### src/rtl/link_sync_ctrl.sv
// link_sync_ctrl: comma lock, error hysteresis, data gating and link statistics after dec_8b_10b
//   clk, reset_n (async active-low), enable, err_clr
//   dec_valid, dec_dataout, dec_kout, dec_kerr, dec_rderr : decoder word outputs
//   dec_ena, dec_rdforce, dec_rdin                        : decoder controls
//   link_up, sync_state                                   : link status (0 LOSS, 1 ACQ, 2 SYNC, 3 RECOVER)
//   data_out, k_out, data_valid                           : gated decoded word
//   err_count, lol_count                                  : saturating statistics
module link_sync_ctrl #(
    parameter int COMMA_LOCK_CNT   = 3,
    parameter int ERR_LOSS_CNT     = 4,
    parameter int GOOD_RECOVER_CNT = 4,
    parameter int ERRCNT_W         = 16
) (
    input  logic                clk,
    input  logic                reset_n,
    input  logic                enable,
    input  logic                err_clr,
    input  logic                dec_valid,
    input  logic [7:0]          dec_dataout,
    input  logic                dec_kout,
    input  logic                dec_kerr,
    input  logic                dec_rderr,
    output logic                dec_ena,
    output logic                dec_rdforce,
    output logic                dec_rdin,
    output logic                link_up,
    output logic [1:0]          sync_state,
    output logic [7:0]          data_out,
    output logic                k_out,
    output logic                data_valid,
    output logic [ERRCNT_W-1:0] err_count,
    output logic [7:0]          lol_count
);
    typedef enum logic [1:0] {LOSS = 2'd0, ACQ = 2'd1, SYNC = 2'd2, RECOVER = 2'd3} state_t;
    localparam logic [3:0] LOCK_N = 4'(COMMA_LOCK_CNT);
    localparam logic [3:0] LOSS_N = 4'(ERR_LOSS_CNT);
    localparam logic [3:0] GOOD_N = 4'(GOOD_RECOVER_CNT);
    state_t state;
    logic [3:0] comma_cnt, bad_cnt, good_cnt;
    logic bad, comma, up, word, err_inc, lol_inc;
    logic [ERRCNT_W-1:0] err_base;
    logic [7:0] lol_base;
    assign dec_rdin   = 1'b0;
    assign sync_state = state;
    assign bad        = dec_kerr | dec_rderr;
    assign comma      = dec_kout && dec_dataout == 8'hBC && !bad;
    assign up         = state == SYNC || state == RECOVER;
    assign word       = enable && dec_valid;
    assign err_inc    = word && bad && up;
    assign lol_inc    = word && bad && state == RECOVER && bad_cnt + 4'd1 == LOSS_N;
    // clear first, then count: a coincident event leaves the counter at 1
    assign err_base   = err_clr ? '0 : err_count;
    assign lol_base   = err_clr ? '0 : lol_count;
    always_ff @(posedge clk or negedge reset_n) begin
        if (!reset_n) begin
            state       <= LOSS;
            comma_cnt   <= '0;
            bad_cnt     <= '0;
            good_cnt    <= '0;
            dec_ena     <= 1'b0;
            dec_rdforce <= 1'b1;
            link_up     <= 1'b0;
            data_out    <= '0;
            k_out       <= 1'b0;
            data_valid  <= 1'b0;
            err_count   <= '0;
            lol_count   <= '0;
        end else begin
            dec_ena    <= enable;
            data_valid <= word && !bad && up;
            if (word && !bad && up) begin
                data_out <= dec_dataout;
                k_out    <= dec_kout;
            end
            err_count <= (err_inc && !(&err_base)) ? err_base + 1'b1 : err_base;
            lol_count <= (lol_inc && !(&lol_base)) ? lol_base + 1'b1 : lol_base;
            if (!enable) begin
                state       <= LOSS;
                comma_cnt   <= '0;
                bad_cnt     <= '0;
                good_cnt    <= '0;
                link_up     <= 1'b0;
                dec_rdforce <= 1'b1;
            end else if (dec_valid) begin
                case (state)
                    LOSS: if (comma) begin
                        comma_cnt   <= 4'd1;
                        state       <= (LOCK_N == 4'd1) ? SYNC : ACQ;
                        link_up     <= LOCK_N == 4'd1;
                        dec_rdforce <= 1'b0;
                    end
                    ACQ: if (bad) begin
                        state       <= LOSS;
                        comma_cnt   <= '0;
                        dec_rdforce <= 1'b1;
                    end else if (comma) begin
                        comma_cnt <= comma_cnt + 4'd1;
                        if (comma_cnt + 4'd1 == LOCK_N) begin
                            state   <= SYNC;
                            link_up <= 1'b1;
                        end
                    end
                    SYNC: if (bad) begin
                        state    <= RECOVER;
                        bad_cnt  <= 4'd1;
                        good_cnt <= '0;
                    end
                    RECOVER: if (bad) begin
                        good_cnt <= '0;
                        if (bad_cnt + 4'd1 == LOSS_N) begin
                            state       <= LOSS;
                            bad_cnt     <= '0;
                            comma_cnt   <= '0;
                            link_up     <= 1'b0;
                            dec_rdforce <= 1'b1;
                        end else begin
                            bad_cnt <= bad_cnt + 4'd1;
                        end
                    end else if (good_cnt + 4'd1 == GOOD_N) begin
                        // a run of good words retires one outstanding bad word
                        good_cnt <= '0;
                        bad_cnt  <= bad_cnt - 4'd1;
                        if (bad_cnt == 4'd1) state <= SYNC;
                    end else begin
                        good_cnt <= good_cnt + 4'd1;
                    end
                endcase
            end
        end
    end
endmodule

### config.mk
export PLATFORM = ihp-sg13g2
export DESIGN_NAME = link_sync_ctrl
export DESIGN_NICKNAME = d
export VERILOG_FILES = /design/src/rtl/link_sync_ctrl.sv
export SDC_FILE = /design/constraint.sdc
export NUM_CORES = 1
export LEC_CHECK = 0
export ABC_AREA = 1
export ABC_CLOCK_PERIOD_IN_PS = 1600
export BUFFER_PORTS_ARGS = -buffer_cell sg13g2_buf_2
export CAP_MARGIN = 0
export CORE_MARGIN = 24
export CORE_UTILIZATION = 55
export CTS_CLUSTER_DIAMETER = 60
export DETAILED_ROUTE_END_ITERATION = 8
export GPL_TIMING_DRIVEN = 0
export PLACE_DENSITY = 0.93
export SYNTH_ARGS = -nofsm -noshare
export SYNTH_HDL_FRONTEND = slang
export SYNTH_SLANG_ARGS = --single-unit
### constraint.sdc
create_clock -name clk -period 1.6 [get_ports clk]
set_input_delay 0.4 -clock clk [delete_from_list [all_inputs] [get_ports clk]]
set_output_delay 0.4 -clock clk [all_outputs]
set_load 0.05 [all_outputs]
==> results_dict.tcl, run 1 <==
set metrics [dict create \
    synth_cell_types 31 \
    netlist_instances 301 \
    setup_viol 0 \
    muxShareOfSynthArea_pct 1.92 \
    rsz0062_at_grt "false" \
    end_kind "flop" \
    routed_wl_um 9210 \
    rows 23 \
    io_pins 56 \
    viasPerCell 5.96 \
    grt_usage_pct 6.64 \
    design.core.area_sq_um 8010 \
    worst_pin_slew_ps 252 \
    yosysWarnings 1 \
    fin_ws_ps 140 \
    path_cells "buf_8 > buf_4 > inv_8 > nand2_1 > inv_1 > nand3_1 > inv_1 > nand4_1 > nand3_1 > nor3_1 > nand2_1 > nor2_2 > xor2_1" \
    grt_pass1_vias 2301 \
    max_freq_mhz 685 \
    cts_root_buf "buf_4" \
    synth_xor_area_share_pct 4.31 \
    post-route-drc-count 0 \
    dr.pass1.iters 4 \
    crit_arrival_ps 1560 \
    ys_seq_elements 51 \
    slew_headroom_pct 89.9 \
    cp-start-kind "input port" \
    fillers 386 \
    grt_antenna_before_repair 0 \
    powerDensity_nw_per_um2 604 \
    grt-ovfl-total 0 \
    nets 397 \
    drv_fanout 0 \
    port_buffers 53 \
    ir_worst_vdd_v 0.00600 \
    cp.required_ps 1700 \
    critPathTopFamily "simple AND/OR/NAND/NOR gates" \
    areaGrowthSynthToFinish_pct 16.7 \
    antenna_cells 0 \
    period_needed_ps 1460 \
    final_cell_mix "54 x buf_2, 51 x dfrbpq_1, 45 x inv_1" \
    outcome "complete, no violations" \
    p_leak_uw 0.186 \
    grt_max_degree 9 \
    ant_nets 0 \
    skew_ps 6.27 \
    synth_fp_nets 317 \
    place_ws_ps -459 \
    fin_cells 384 \
    syn_area_per_cell_sq_um 15.7 \
    nWellTaps 0 \
    criticalPathCategory "input port to flop" \
    drive_gt1_share_pct 21.9 \
    htreeDepth 3 \
    maxCapViolCount 0 \
    cts_num_sinks 51 \
    gp_congestion 0.527 \
    critPathBufInv 5 \
    cts.clk_slew.worst_paths_ps 50 \
    final_common_cell "buf_2" \
    die-area_sq_um 19800 \
    start_util_pct 58.9 \
    worstPathMaxFanout 8 \
    synthSimpleGateAreaFrac_pct 25.1 \
    clk_latency_ps 230 \
    grt_pass1_wl_um 14700 \
    slowest_delay_ps 150 \
    synth_area_sq_um 4720 \
    dp.cells 366 \
    fin_crit_sh_pct 91.2 \
    synth_compound_area_share_pct 8.93 \
    setup_tns_ps 0 \
    die_h_um 141 \
    die_w_um 141 \
    slowest_stage "nor3_1" \
    cts_buffer_depth 2 \
    drt_iter0_markers 142 \
    cts_tree "built" \
    slew_violations 0 \
    post_drt_wl_per_cell_um 24.0 \
    ys_seq_area_share_pct 53.0 \
    dp_hpwl_um 7470 \
    synth_comb_area_leader "simple AND/OR/NAND/NOR gates" \
    vias 2290 \
    hp-class "flop to flop" \
    hold_viol 0 \
    cts_inserted_buffers 9 \
]
-- routing by layer --
layer	vias to the layer above	wire length [um]	GRT usage (%)
Metal1	1180	-	-
Metal2	1027	4440	16.1
Metal3	78	4290	11.0
Metal4	5	456	0.0469
Metal5	-	27	0
-- worst reg2reg max path, stage by stage (launching register included) --
cell and delay (ps):
dfrbpq_1 220, nand2_1 100, nor3_1 220, nor2_1 100, nor4_1 190, nand2_1 150, nor2b_2 160, nand3_1 120
a21oi_1 80
-- cell usage after synthesis --
cell type	n	share of area [%]
tielo	1	0.15
nor4_2	2	0.92
xor2_1	5	1.5
nand2_2	2	0.46
nor2_2	3	0.69
nand3_1	13	2.5
o21ai_1	19	3.7
and2_1	4	0.77
nor2b_2	2	0.54
nand2b_1	4	0.77
a21oi_1	25	4.8
nor3_2	1	0.35
dfrbpq_1	51	53
nand3b_1	1	0.27
and3_1	3	0.81
nor2_1	33	5.1
inv_2	3	0.46
buf_2	1	0.19
a22oi_1	2	0.46
nand2_1	42	6.5
inv_1	40	4.6
inv_8	1	0.38
buf_1	1	0.15
buf_8	1	0.50
nor3_1	8	1.5
nor4_1	3	0.69
xnor2_1	9	2.8
mux2_1	5	1.9
buf_4	1	0.31
nand4_1	9	2.1
nor2b_1	6	1.2
-- final timing paths --
check                                            start                        to  slack [ps]  depth (start not counted)
worst min-delay path               link_up$_DFFE_PN0P_       link_up$_DFFE_PN0P_         300                          2
worst max-delay path                           err_clr    lol_count[6]$_DFF_PN0_         140                         13
min in group asynchronous                      reset_n   good_cnt[2]$_DFFE_PN0P_         490                          2
worst min register to register     link_up$_DFFE_PN0P_       link_up$_DFFE_PN0P_         300                          2
max in group asynchronous                      reset_n  comma_cnt[0]$_DFFE_PN0P_         780                          3
worst max register to register  bad_cnt[0]$_DFFE_PN0P_  comma_cnt[2]$_DFFE_PN0P_         150                          8
-- where the power goes --
part | switching, uW | total [uW] | internal (uW)
Sequential | 83.9 | 2070 | 1990
Clock | 276 | 493 | 217
Combinational | 533 | 757 | 224
-- flip-flops by register name, summed over array words and instances, names as in the netlist --
register	count
dec_rdforce	1
lol_count	8
sync_state	2
bad_cnt	4
data_valid	1
good_cnt	4
link_up	1
data_out	8
dec_ena	1
comma_cnt	4
k_out	1
err_count	16
-- repair_timing --
item,4_1_cts,5_1_grt
gates resized for setup,1,6
endpoints found under the setup margin,9,11
hold buffers,0,0
setup buffers,2,2
pin swaps,1,3
-- cell families after synthesis --
group                  Yosys count
AND/OR/NAND/NOR                136
flip-flops                      51
XOR/XNOR                        14
multiplexers                     5
other                            1
buffers and inverters           48
AO/OA/AOI/OAI                   46
-- final cells by class --
cell class              count  area, sq um  share of cell area (%)
clock inverters             5         27.2                   0.495
flip-flops and latches     51         2500                    45.4
multi-input cells         201         1920                    34.8
plain buffers               4         54.4                   0.989
repair buffers             69          611                    11.1
clock buffers               9          131                    2.37
tie cells                   1         7.26                   0.132
inverters                  44          258                    4.68
-- metrics by stage --
stage | hold WS, ps | power, uW | cell area, sq um | util, %
after floorplan | 261 | 2600 | 4720 | -
after global placement | 270 | 2820 | 5200 | 64.9
after detailed placement | 280 | 2860 | 5280 | 65.9
after CTS | 283 | 3340 | 5460 | 68.1
after global routing | 274 | 3460 | 5500 | 68.7
final | 296 | 3320 | 5500 | 68.7
No activity file was read; power rests on OpenSTA's default activity.
==> run 2, diff against run 1 <==
--- a/config.mk
+++ b/config.mk
@@ -6,15 +6,16 @@
 export NUM_CORES = 1
 export LEC_CHECK = 0
 export ABC_AREA = 1
-export ABC_CLOCK_PERIOD_IN_PS = 1600
+export ABC_CLOCK_PERIOD_IN_PS = 1800
 export BUFFER_PORTS_ARGS = -buffer_cell sg13g2_buf_2
 export CAP_MARGIN = 0
 export CORE_MARGIN = 24
-export CORE_UTILIZATION = 55
+export CORE_UTILIZATION = 59
 export CTS_CLUSTER_DIAMETER = 60
 export DETAILED_ROUTE_END_ITERATION = 8
 export GPL_TIMING_DRIVEN = 0
-export PLACE_DENSITY = 0.93
+export PLACE_DENSITY = 0.95
+export RECOVER_POWER = 25
 export SYNTH_ARGS = -nofsm -noshare
 export SYNTH_HDL_FRONTEND = slang
 export SYNTH_SLANG_ARGS = --single-unit
==> constraint.sdc (replaced) <==
create_clock -name clk -period 1.8 [get_ports clk]
set_input_delay 0.45 -clock clk [delete_from_list [all_inputs] [get_ports clk]]
set_output_delay 0.45 -clock clk [all_outputs]
set_load 0.05 [all_outputs]
==> run 2 against run 1 <==
Compared with the run above:
- sequential share of layout area rose by 0.41 points
- critical path depth fell by 6
- count of clock-buffer cells in the layout did not move
==> results_dict.tcl, run 2 (same netlist as run 1, synthesis figures left out) <==
set metrics [dict create \
    outcome "complete, no violations" \
    io_pins 56 \
    crit_arrival_ps 1770 \
    grt_pass1_vias 2266 \
    die_w_um 137 \
    rows 23 \
    hp-class "flop to flop" \
    period_needed_ps 1650 \
    areaGrowthSynthToFinish_pct 15.7 \
    skew_ps 3.91 \
    cts_buffer_depth 2 \
    post_drt_wl_per_cell_um 23.5 \
    nets 395 \
    vias 2240 \
    die_h_um 137 \
    maxCapViolCount 0 \
    largest_reg_flops 16 \
    route.metal3.wl_um 4140 \
    cp-start-kind "input port" \
    drv_fanout 0 \
    setup_tns_ps 0 \
    cp.required_ps 1920 \
    cts_root_buf "buf_4" \
    gp_congestion 0.540 \
    worstPathMaxFanout 8 \
    max_freq_mhz 606 \
    routed_wl_um 8970 \
    grt_antenna_before_repair 0 \
    design.core.area_sq_um 7760 \
    r2r-start "sync_state[0]$_DFFE_PN0P_" \
    fin_crit_sh_pct 91.7 \
    dr.pass1.iters 4 \
    reg2reg_depth 7 \
    rsz0062_at_grt "false" \
    drive_gt1_share_pct 20.4 \
    port_buffers 53 \
    final_cell_mix "53 x buf_2, 51 x dfrbpq_1, 45 x inv_1" \
    start_util_pct 60.8 \
    ant_nets 0 \
    cts.clk_slew.worst_paths_ps 50 \
    die-area_sq_um 18900 \
    htreeDepth 3 \
    final_common_cell "buf_2" \
    end_kind "flop" \
    worst_pin_slew_ps 412 \
    r2r_end "lol_count[6]$_DFF_PN0_" \
    metal4_length_um 174 \
    cts_tree "built" \
    hold_viol 0 \
    slew_headroom_pct 83.6 \
    holdPathStages 2 \
    antenna_cells 0 \
    powerDensity_nw_per_um2 542 \
    p_leak_uw 0.173 \
    top_regs "err_count: 16 flops, data_out: 8 flops, lol_count: 8 flops" \
    min_to "good_cnt[1]$_DFFE_PN0P_" \
    viasPerCell 5.86 \
    setup_viol 0 \
    grt_max_degree 9 \
    min_from "good_cnt[1]$_DFFE_PN0P_" \
    grt_usage_pct 6.56 \
    nWellTaps 0 \
    grt_pass1_wl_um 14200 \
    post-route-drc-count 0 \
    cts_inserted_buffers 9 \
    hold_slack_ps 299 \
    criticalPathCategory "input port to flop" \
    grt-ovfl-total 0 \
    slew_violations 0 \
    clk_latency_ps 230 \
    metal2_length_um 4630 \
    rrSetupSlack_ps 320 \
    ir_worst_vdd_v 0.00544 \
    top_register "err_count" \
    cts_num_sinks 51 \
    drt_iter0_markers 124 \
    dp_hpwl_um 7210 \
]
run 2: changes by cell type in the layout (fill, tap and decap cells not counted):
cell,before,now
buf_4,12,10
nor2b_1,4,6
nor2b_2,4,2
buf_1,15,16
buf_2,54,53
nor4_1,2,3
nor4_2,3,2
run 2: how the worst max path moves through the flow:
stage | from | end
after floorplan | err_clr | lol_count[6]$_DFF_PN0_
after global placement | enable | lol_count[6]$_DFF_PN0_
after detailed placement | err_clr | err_count[13]$_DFF_PN0_
after CTS | err_clr | err_count[7]$_DFF_PN0_
after global routing | err_clr | err_count[3]$_DFF_PN0_
final | dec_kerr | data_out[2]$_DFFE_PN0P_
run 2: final cells by class:
type	instances	area (sq um)
clock inverters	5	27.2
clock buffers	9	131
multi-input cells	201	1900
inverters	44	258
tie cells	1	7.26
fillers	364	2310
repair buffers	67	581
plain buffers	4	54.4
flip-flops and latches	51	2500
run 2: repair_timing:
item,in CTS,in global routing
resized for setup,0,1
endpoints found under the setup margin,2,8
pin swaps,1,1
setup buffers,1,2
gates cloned,0,0
hold buffers,0,0
run 2: through the flow:
| step | total power [uW] | instance area, sq um | instances | setup WS [ps] | utilization (%) |
|---|---|---|---|---|---|
| floorplan | 2310 | 4720 | 301 | 338 | - |
| global placement | 2510 | 5200 | 354 | 94.1 | 66.9 |
| detailed placement | 2540 | 5280 | 365 | -264 | 68.0 |
| CTS | 2970 | 5440 | 380 | 75.8 | 70.1 |
| global route | 3070 | 5450 | 382 | 41.8 | 70.3 |
| finish | 2960 | 5450 | 382 | 149 | 70.3 |
run 2: per-layer routing:
metal / vias to the layer above / global-route usage [%] / part of all wire [%]
Metal3: 50 / 10.5 / 46
Metal1: 1180 / - / -
Metal4: 2 / 0.0241 / 1.9
Metal2: 1008 / 16.4 / 52
Metal5: - / 0 / 0.33
run 2: where the power goes:
group | internal [uW] | switching, uW | total, uW
Combinational | 196 | 475 | 671
Clock | 193 | 247 | 440
Sequential | 1770 | 75.7 | 1840
Total | 2160 | 797 | 2960
run 2: critical path, stage by stage:
cell    delay (ps)
buf_2           60
nor2_2         180
inv_1          170
nor4_2         350
buf_2          190
buf_1          170
mux2_1         190
==> run 3, diff against run 2 <==
--- a/config.mk
+++ b/config.mk
@@ -5,15 +5,15 @@
 export SDC_FILE = /design/constraint.sdc
 export NUM_CORES = 1
 export LEC_CHECK = 0
-export ABC_AREA = 1
 export ABC_CLOCK_PERIOD_IN_PS = 1800
 export BUFFER_PORTS_ARGS = -buffer_cell sg13g2_buf_2
 export CAP_MARGIN = 0
 export CORE_MARGIN = 24
-export CORE_UTILIZATION = 59
+export CORE_UTILIZATION = 61
 export CTS_CLUSTER_DIAMETER = 60
 export DETAILED_ROUTE_END_ITERATION = 8
 export GPL_TIMING_DRIVEN = 0
+export HOLD_SLACK_MARGIN = 0.06
 export PLACE_DENSITY = 0.95
 export RECOVER_POWER = 25
 export SYNTH_ARGS = -nofsm -noshare
==> run 3 against run 2 <==
Compared with the run above:
- register-to-register slack got worse by 20 ps
- first-iteration DRC count rose by 120%
- die area rose by 4.0%
- routed wire length rose by 22%
- sequential share of layout area fell by 3.9 points
- area after synthesis rose by 9.8%
- combinational power fell by 86%
==> results_dict.tcl, run 3 <==
set metrics [dict create \
    nWellTaps 0 \
    viasPerCell 6.59 \
    die_w_um 140 \
    htreeDepth 3 \
    grt_max_degree 9 \
    hp-class "flop to flop" \
    intPower_uw 1750 \
    swShare_pct 14.9 \
    grt_pass1_wl_um 17100 \
    rsz0062_at_grt "false" \
    vias 2635 \
    cp.required_ps 1910 \
    top_regs "err_count: 16 flops, data_out: 8 flops, lol_count: 8 flops" \
    port_buffers 53 \
    slew_violations 0 \
    design.core.area_sq_um 7970 \
    hold_buffers 0 \
    hold_viol 0 \
    period_needed_ps 1600 \
    skew_ps 4.11 \
    ys_seq_area_share_pct 48.2 \
    setup_viol 0 \
    ir_worst_vdd_v 0.00289 \
    fin_crit_sh_pct 88.6 \
    synth_top_area_share_pct 48.2 \
    io_pins 56 \
    pwr-share-clk_pct 21.1 \
    areaGrowthSynthToFinish_pct 15.1 \
    grt_antenna_before_repair 0 \
    top_register "err_count" \
    combinationalPowerShare_pct 4.5 \
    rows 23 \
    ant_nets 0 \
    synth_area_leaders "dfrbpq_1 48%, nor2_1 4.8%, mux2_1 4.6%, nand4_1 3.8%, xnor2_1 3.4%" \
    dr.pass1.iters 4 \
    grt_usage_pct 7.67 \
    cts.repair.resized 0 \
    antenna_cells 0 \
    yosys.area.top_type "dfrbpq_1" \
    cts_inserted_buffers 9 \
    synth_area_sq_um 5180 \
    start_util_pct 65.0 \
    final_cell_mix "55 x buf_2, 51 x dfrbpq_1, 34 x nor2_1" \
    grt_pass1_vias 2658 \
    final_common_cell "buf_2" \
    maxCapViolCount 0 \
    synth_cell_types 33 \
    worst_pin_slew_ps 374 \
    end_kind "flop" \
    die_h_um 140 \
    nets 413 \
    criticalPathCategory "input port to flop" \
    post_drt_wl_per_cell_um 27.3 \
    netlist_instances 313 \
    outcome "complete, no violations" \
    cts_tree "built" \
    p_leak_uw 0.161 \
    cts_root_buf "buf_4" \
    cts_num_sinks 51 \
    dp_hpwl_um 8710 \
    cts_buffer_depth 2 \
    crit_arrival_ps 1710 \
    fin_cells 400 \
    drive_gt1_share_pct 18.8 \
    grt-ovfl-total 0 \
    postCtsSetupBuffers 0 \
    cp-start-kind "input port" \
    post-route-drc-count 0 \
    utilization_pct 74.8 \
    powerDensity_nw_per_um2 346 \
    worstPathMaxFanout 8 \
    routed_wl_um 10900 \
    slew_headroom_pct 85.1 \
    pwr-share-seq_pct 74.4 \
    setup_tns_ps 0 \
    hold_slack_ps 309 \
    p_sw_uw 306 \
    synth_most_common_cell "dfrbpq_1" \
    dp.cells 386 \
    syn_area_per_cell_sq_um 16.5 \
    largest_reg_flops 16 \
    ys_seq_elements 51 \
    gp_congestion 0.517 \
    max_freq_mhz 627 \
    yosysWarnings 1 \
    clk_latency_ps 230 \
    cts.clk_slew.worst_paths_ps 50 \
    yosys-top-cells-count "51 x dfrbpq_1, 34 x nor2_1, 19 x o21ai_1" \
    die-area_sq_um 19600 \
    ys.flop_type "dfrbpq_1" \
    drt_iter0_markers 268 \
    synth_fp_nets 329 \
    drv_fanout 0 \
]
run 3: changes by cell type in the layout (fill, tap and decap cells not counted), moves of 4 or more:
cell      before  now
or2_1          0    4
buf_1         16   28
nor4_1         3    8
a21oi_1       25   16
nand4_1        9   18
nand3_1       13   18
nand2_1       42   18
mux2_1         5   13
nor3_1         8   17
or4_1          0    5
a221oi_1       0    4
a21o_1         0    4
inv_1         45   21
run 3: per-layer routing:
layer   wire length [um]  GRT usage [%]  vias to the layer above
Metal1                 -              -                     1323
Metal2              5870           20.3                     1208
Metal3              4470           11.2                      104
Metal4               564          0.330                        0
Metal5                 0              0                        -
run 3: layout make-up:
type	count	area [sq um]
buffer	14	156
clock buffer	9	131
clock inverter	5	27.2
fill	333	2010
inverter	16	87.1
multi-input combinational	231	2430
sequential	51	2500
tie	1	7.26
timing repair buffer	73	622
run 3: metrics by stage:
stage	instance area [sq um]	total power (uW)	setup slack (ps)
floorplan	5180	1600	410
global placement	5660	1630	205
detailed placement	5800	1650	3.65
CTS	5960	2070	252
global route	5960	2110	128
finish	5960	2060	205
run 3: path summary, 6_finish.rpt:
path / start / cells after the start / to / slack, ps
min: dec_rdforce$_DFFE_PN1P_ / 2 / dec_rdforce$_DFFE_PN1P_ / 310
max: enable / 8 / lol_count[7]$_DFF_PN0_ / 200
max reg2reg: bad_cnt[0]$_DFFE_PN0P_ / 7 / lol_count[7]$_DFF_PN0_ / 300
min reg2reg: dec_rdforce$_DFFE_PN1P_ / 2 / dec_rdforce$_DFFE_PN1P_ / 310
max in group asynchronous: reset_n / 4 / data_out[6]$_DFFE_PN0P_ / 530
min in group asynchronous: reset_n / 1 / sync_state[1]$_DFFE_PN0P_ / 450
run 3: critical path, cell delays in order:
cell and delay (ps):
buf_1 80, buf_8 80, buf_1 150, nand4_1 160
nor4_2 320, and2_1 210, nand4_1 150, a21oi_1 90
run 3: kinds of logic after synthesis:
logic type / count (synthesis) / synth area share, %
muxes: 13 / 4.56
and+or+nand+nor: 155 / 28.7
buffers and inverters: 30 / 4.70
DFF: 51 / 48.2
AOI/OAI and AO/OA: 46 / 8.93
xor gates and xnor gates: 17 / 4.77
other: 1 / 0.140
run 3: power by group through the flow:
stage / combinational, uW / clock [uW] / sequential [uW]
6_report: 93.6 / 434 / 1530
5_1_grt: 102 / 480 / 1530
4_1_cts: 93.2 / 441 / 1530
3_5_place_dp: 92.4 / 0 / 1550
3_3_place_gp: 80.0 / 0 / 1550
2_1_floorplan: 42.1 / 0 / 1560
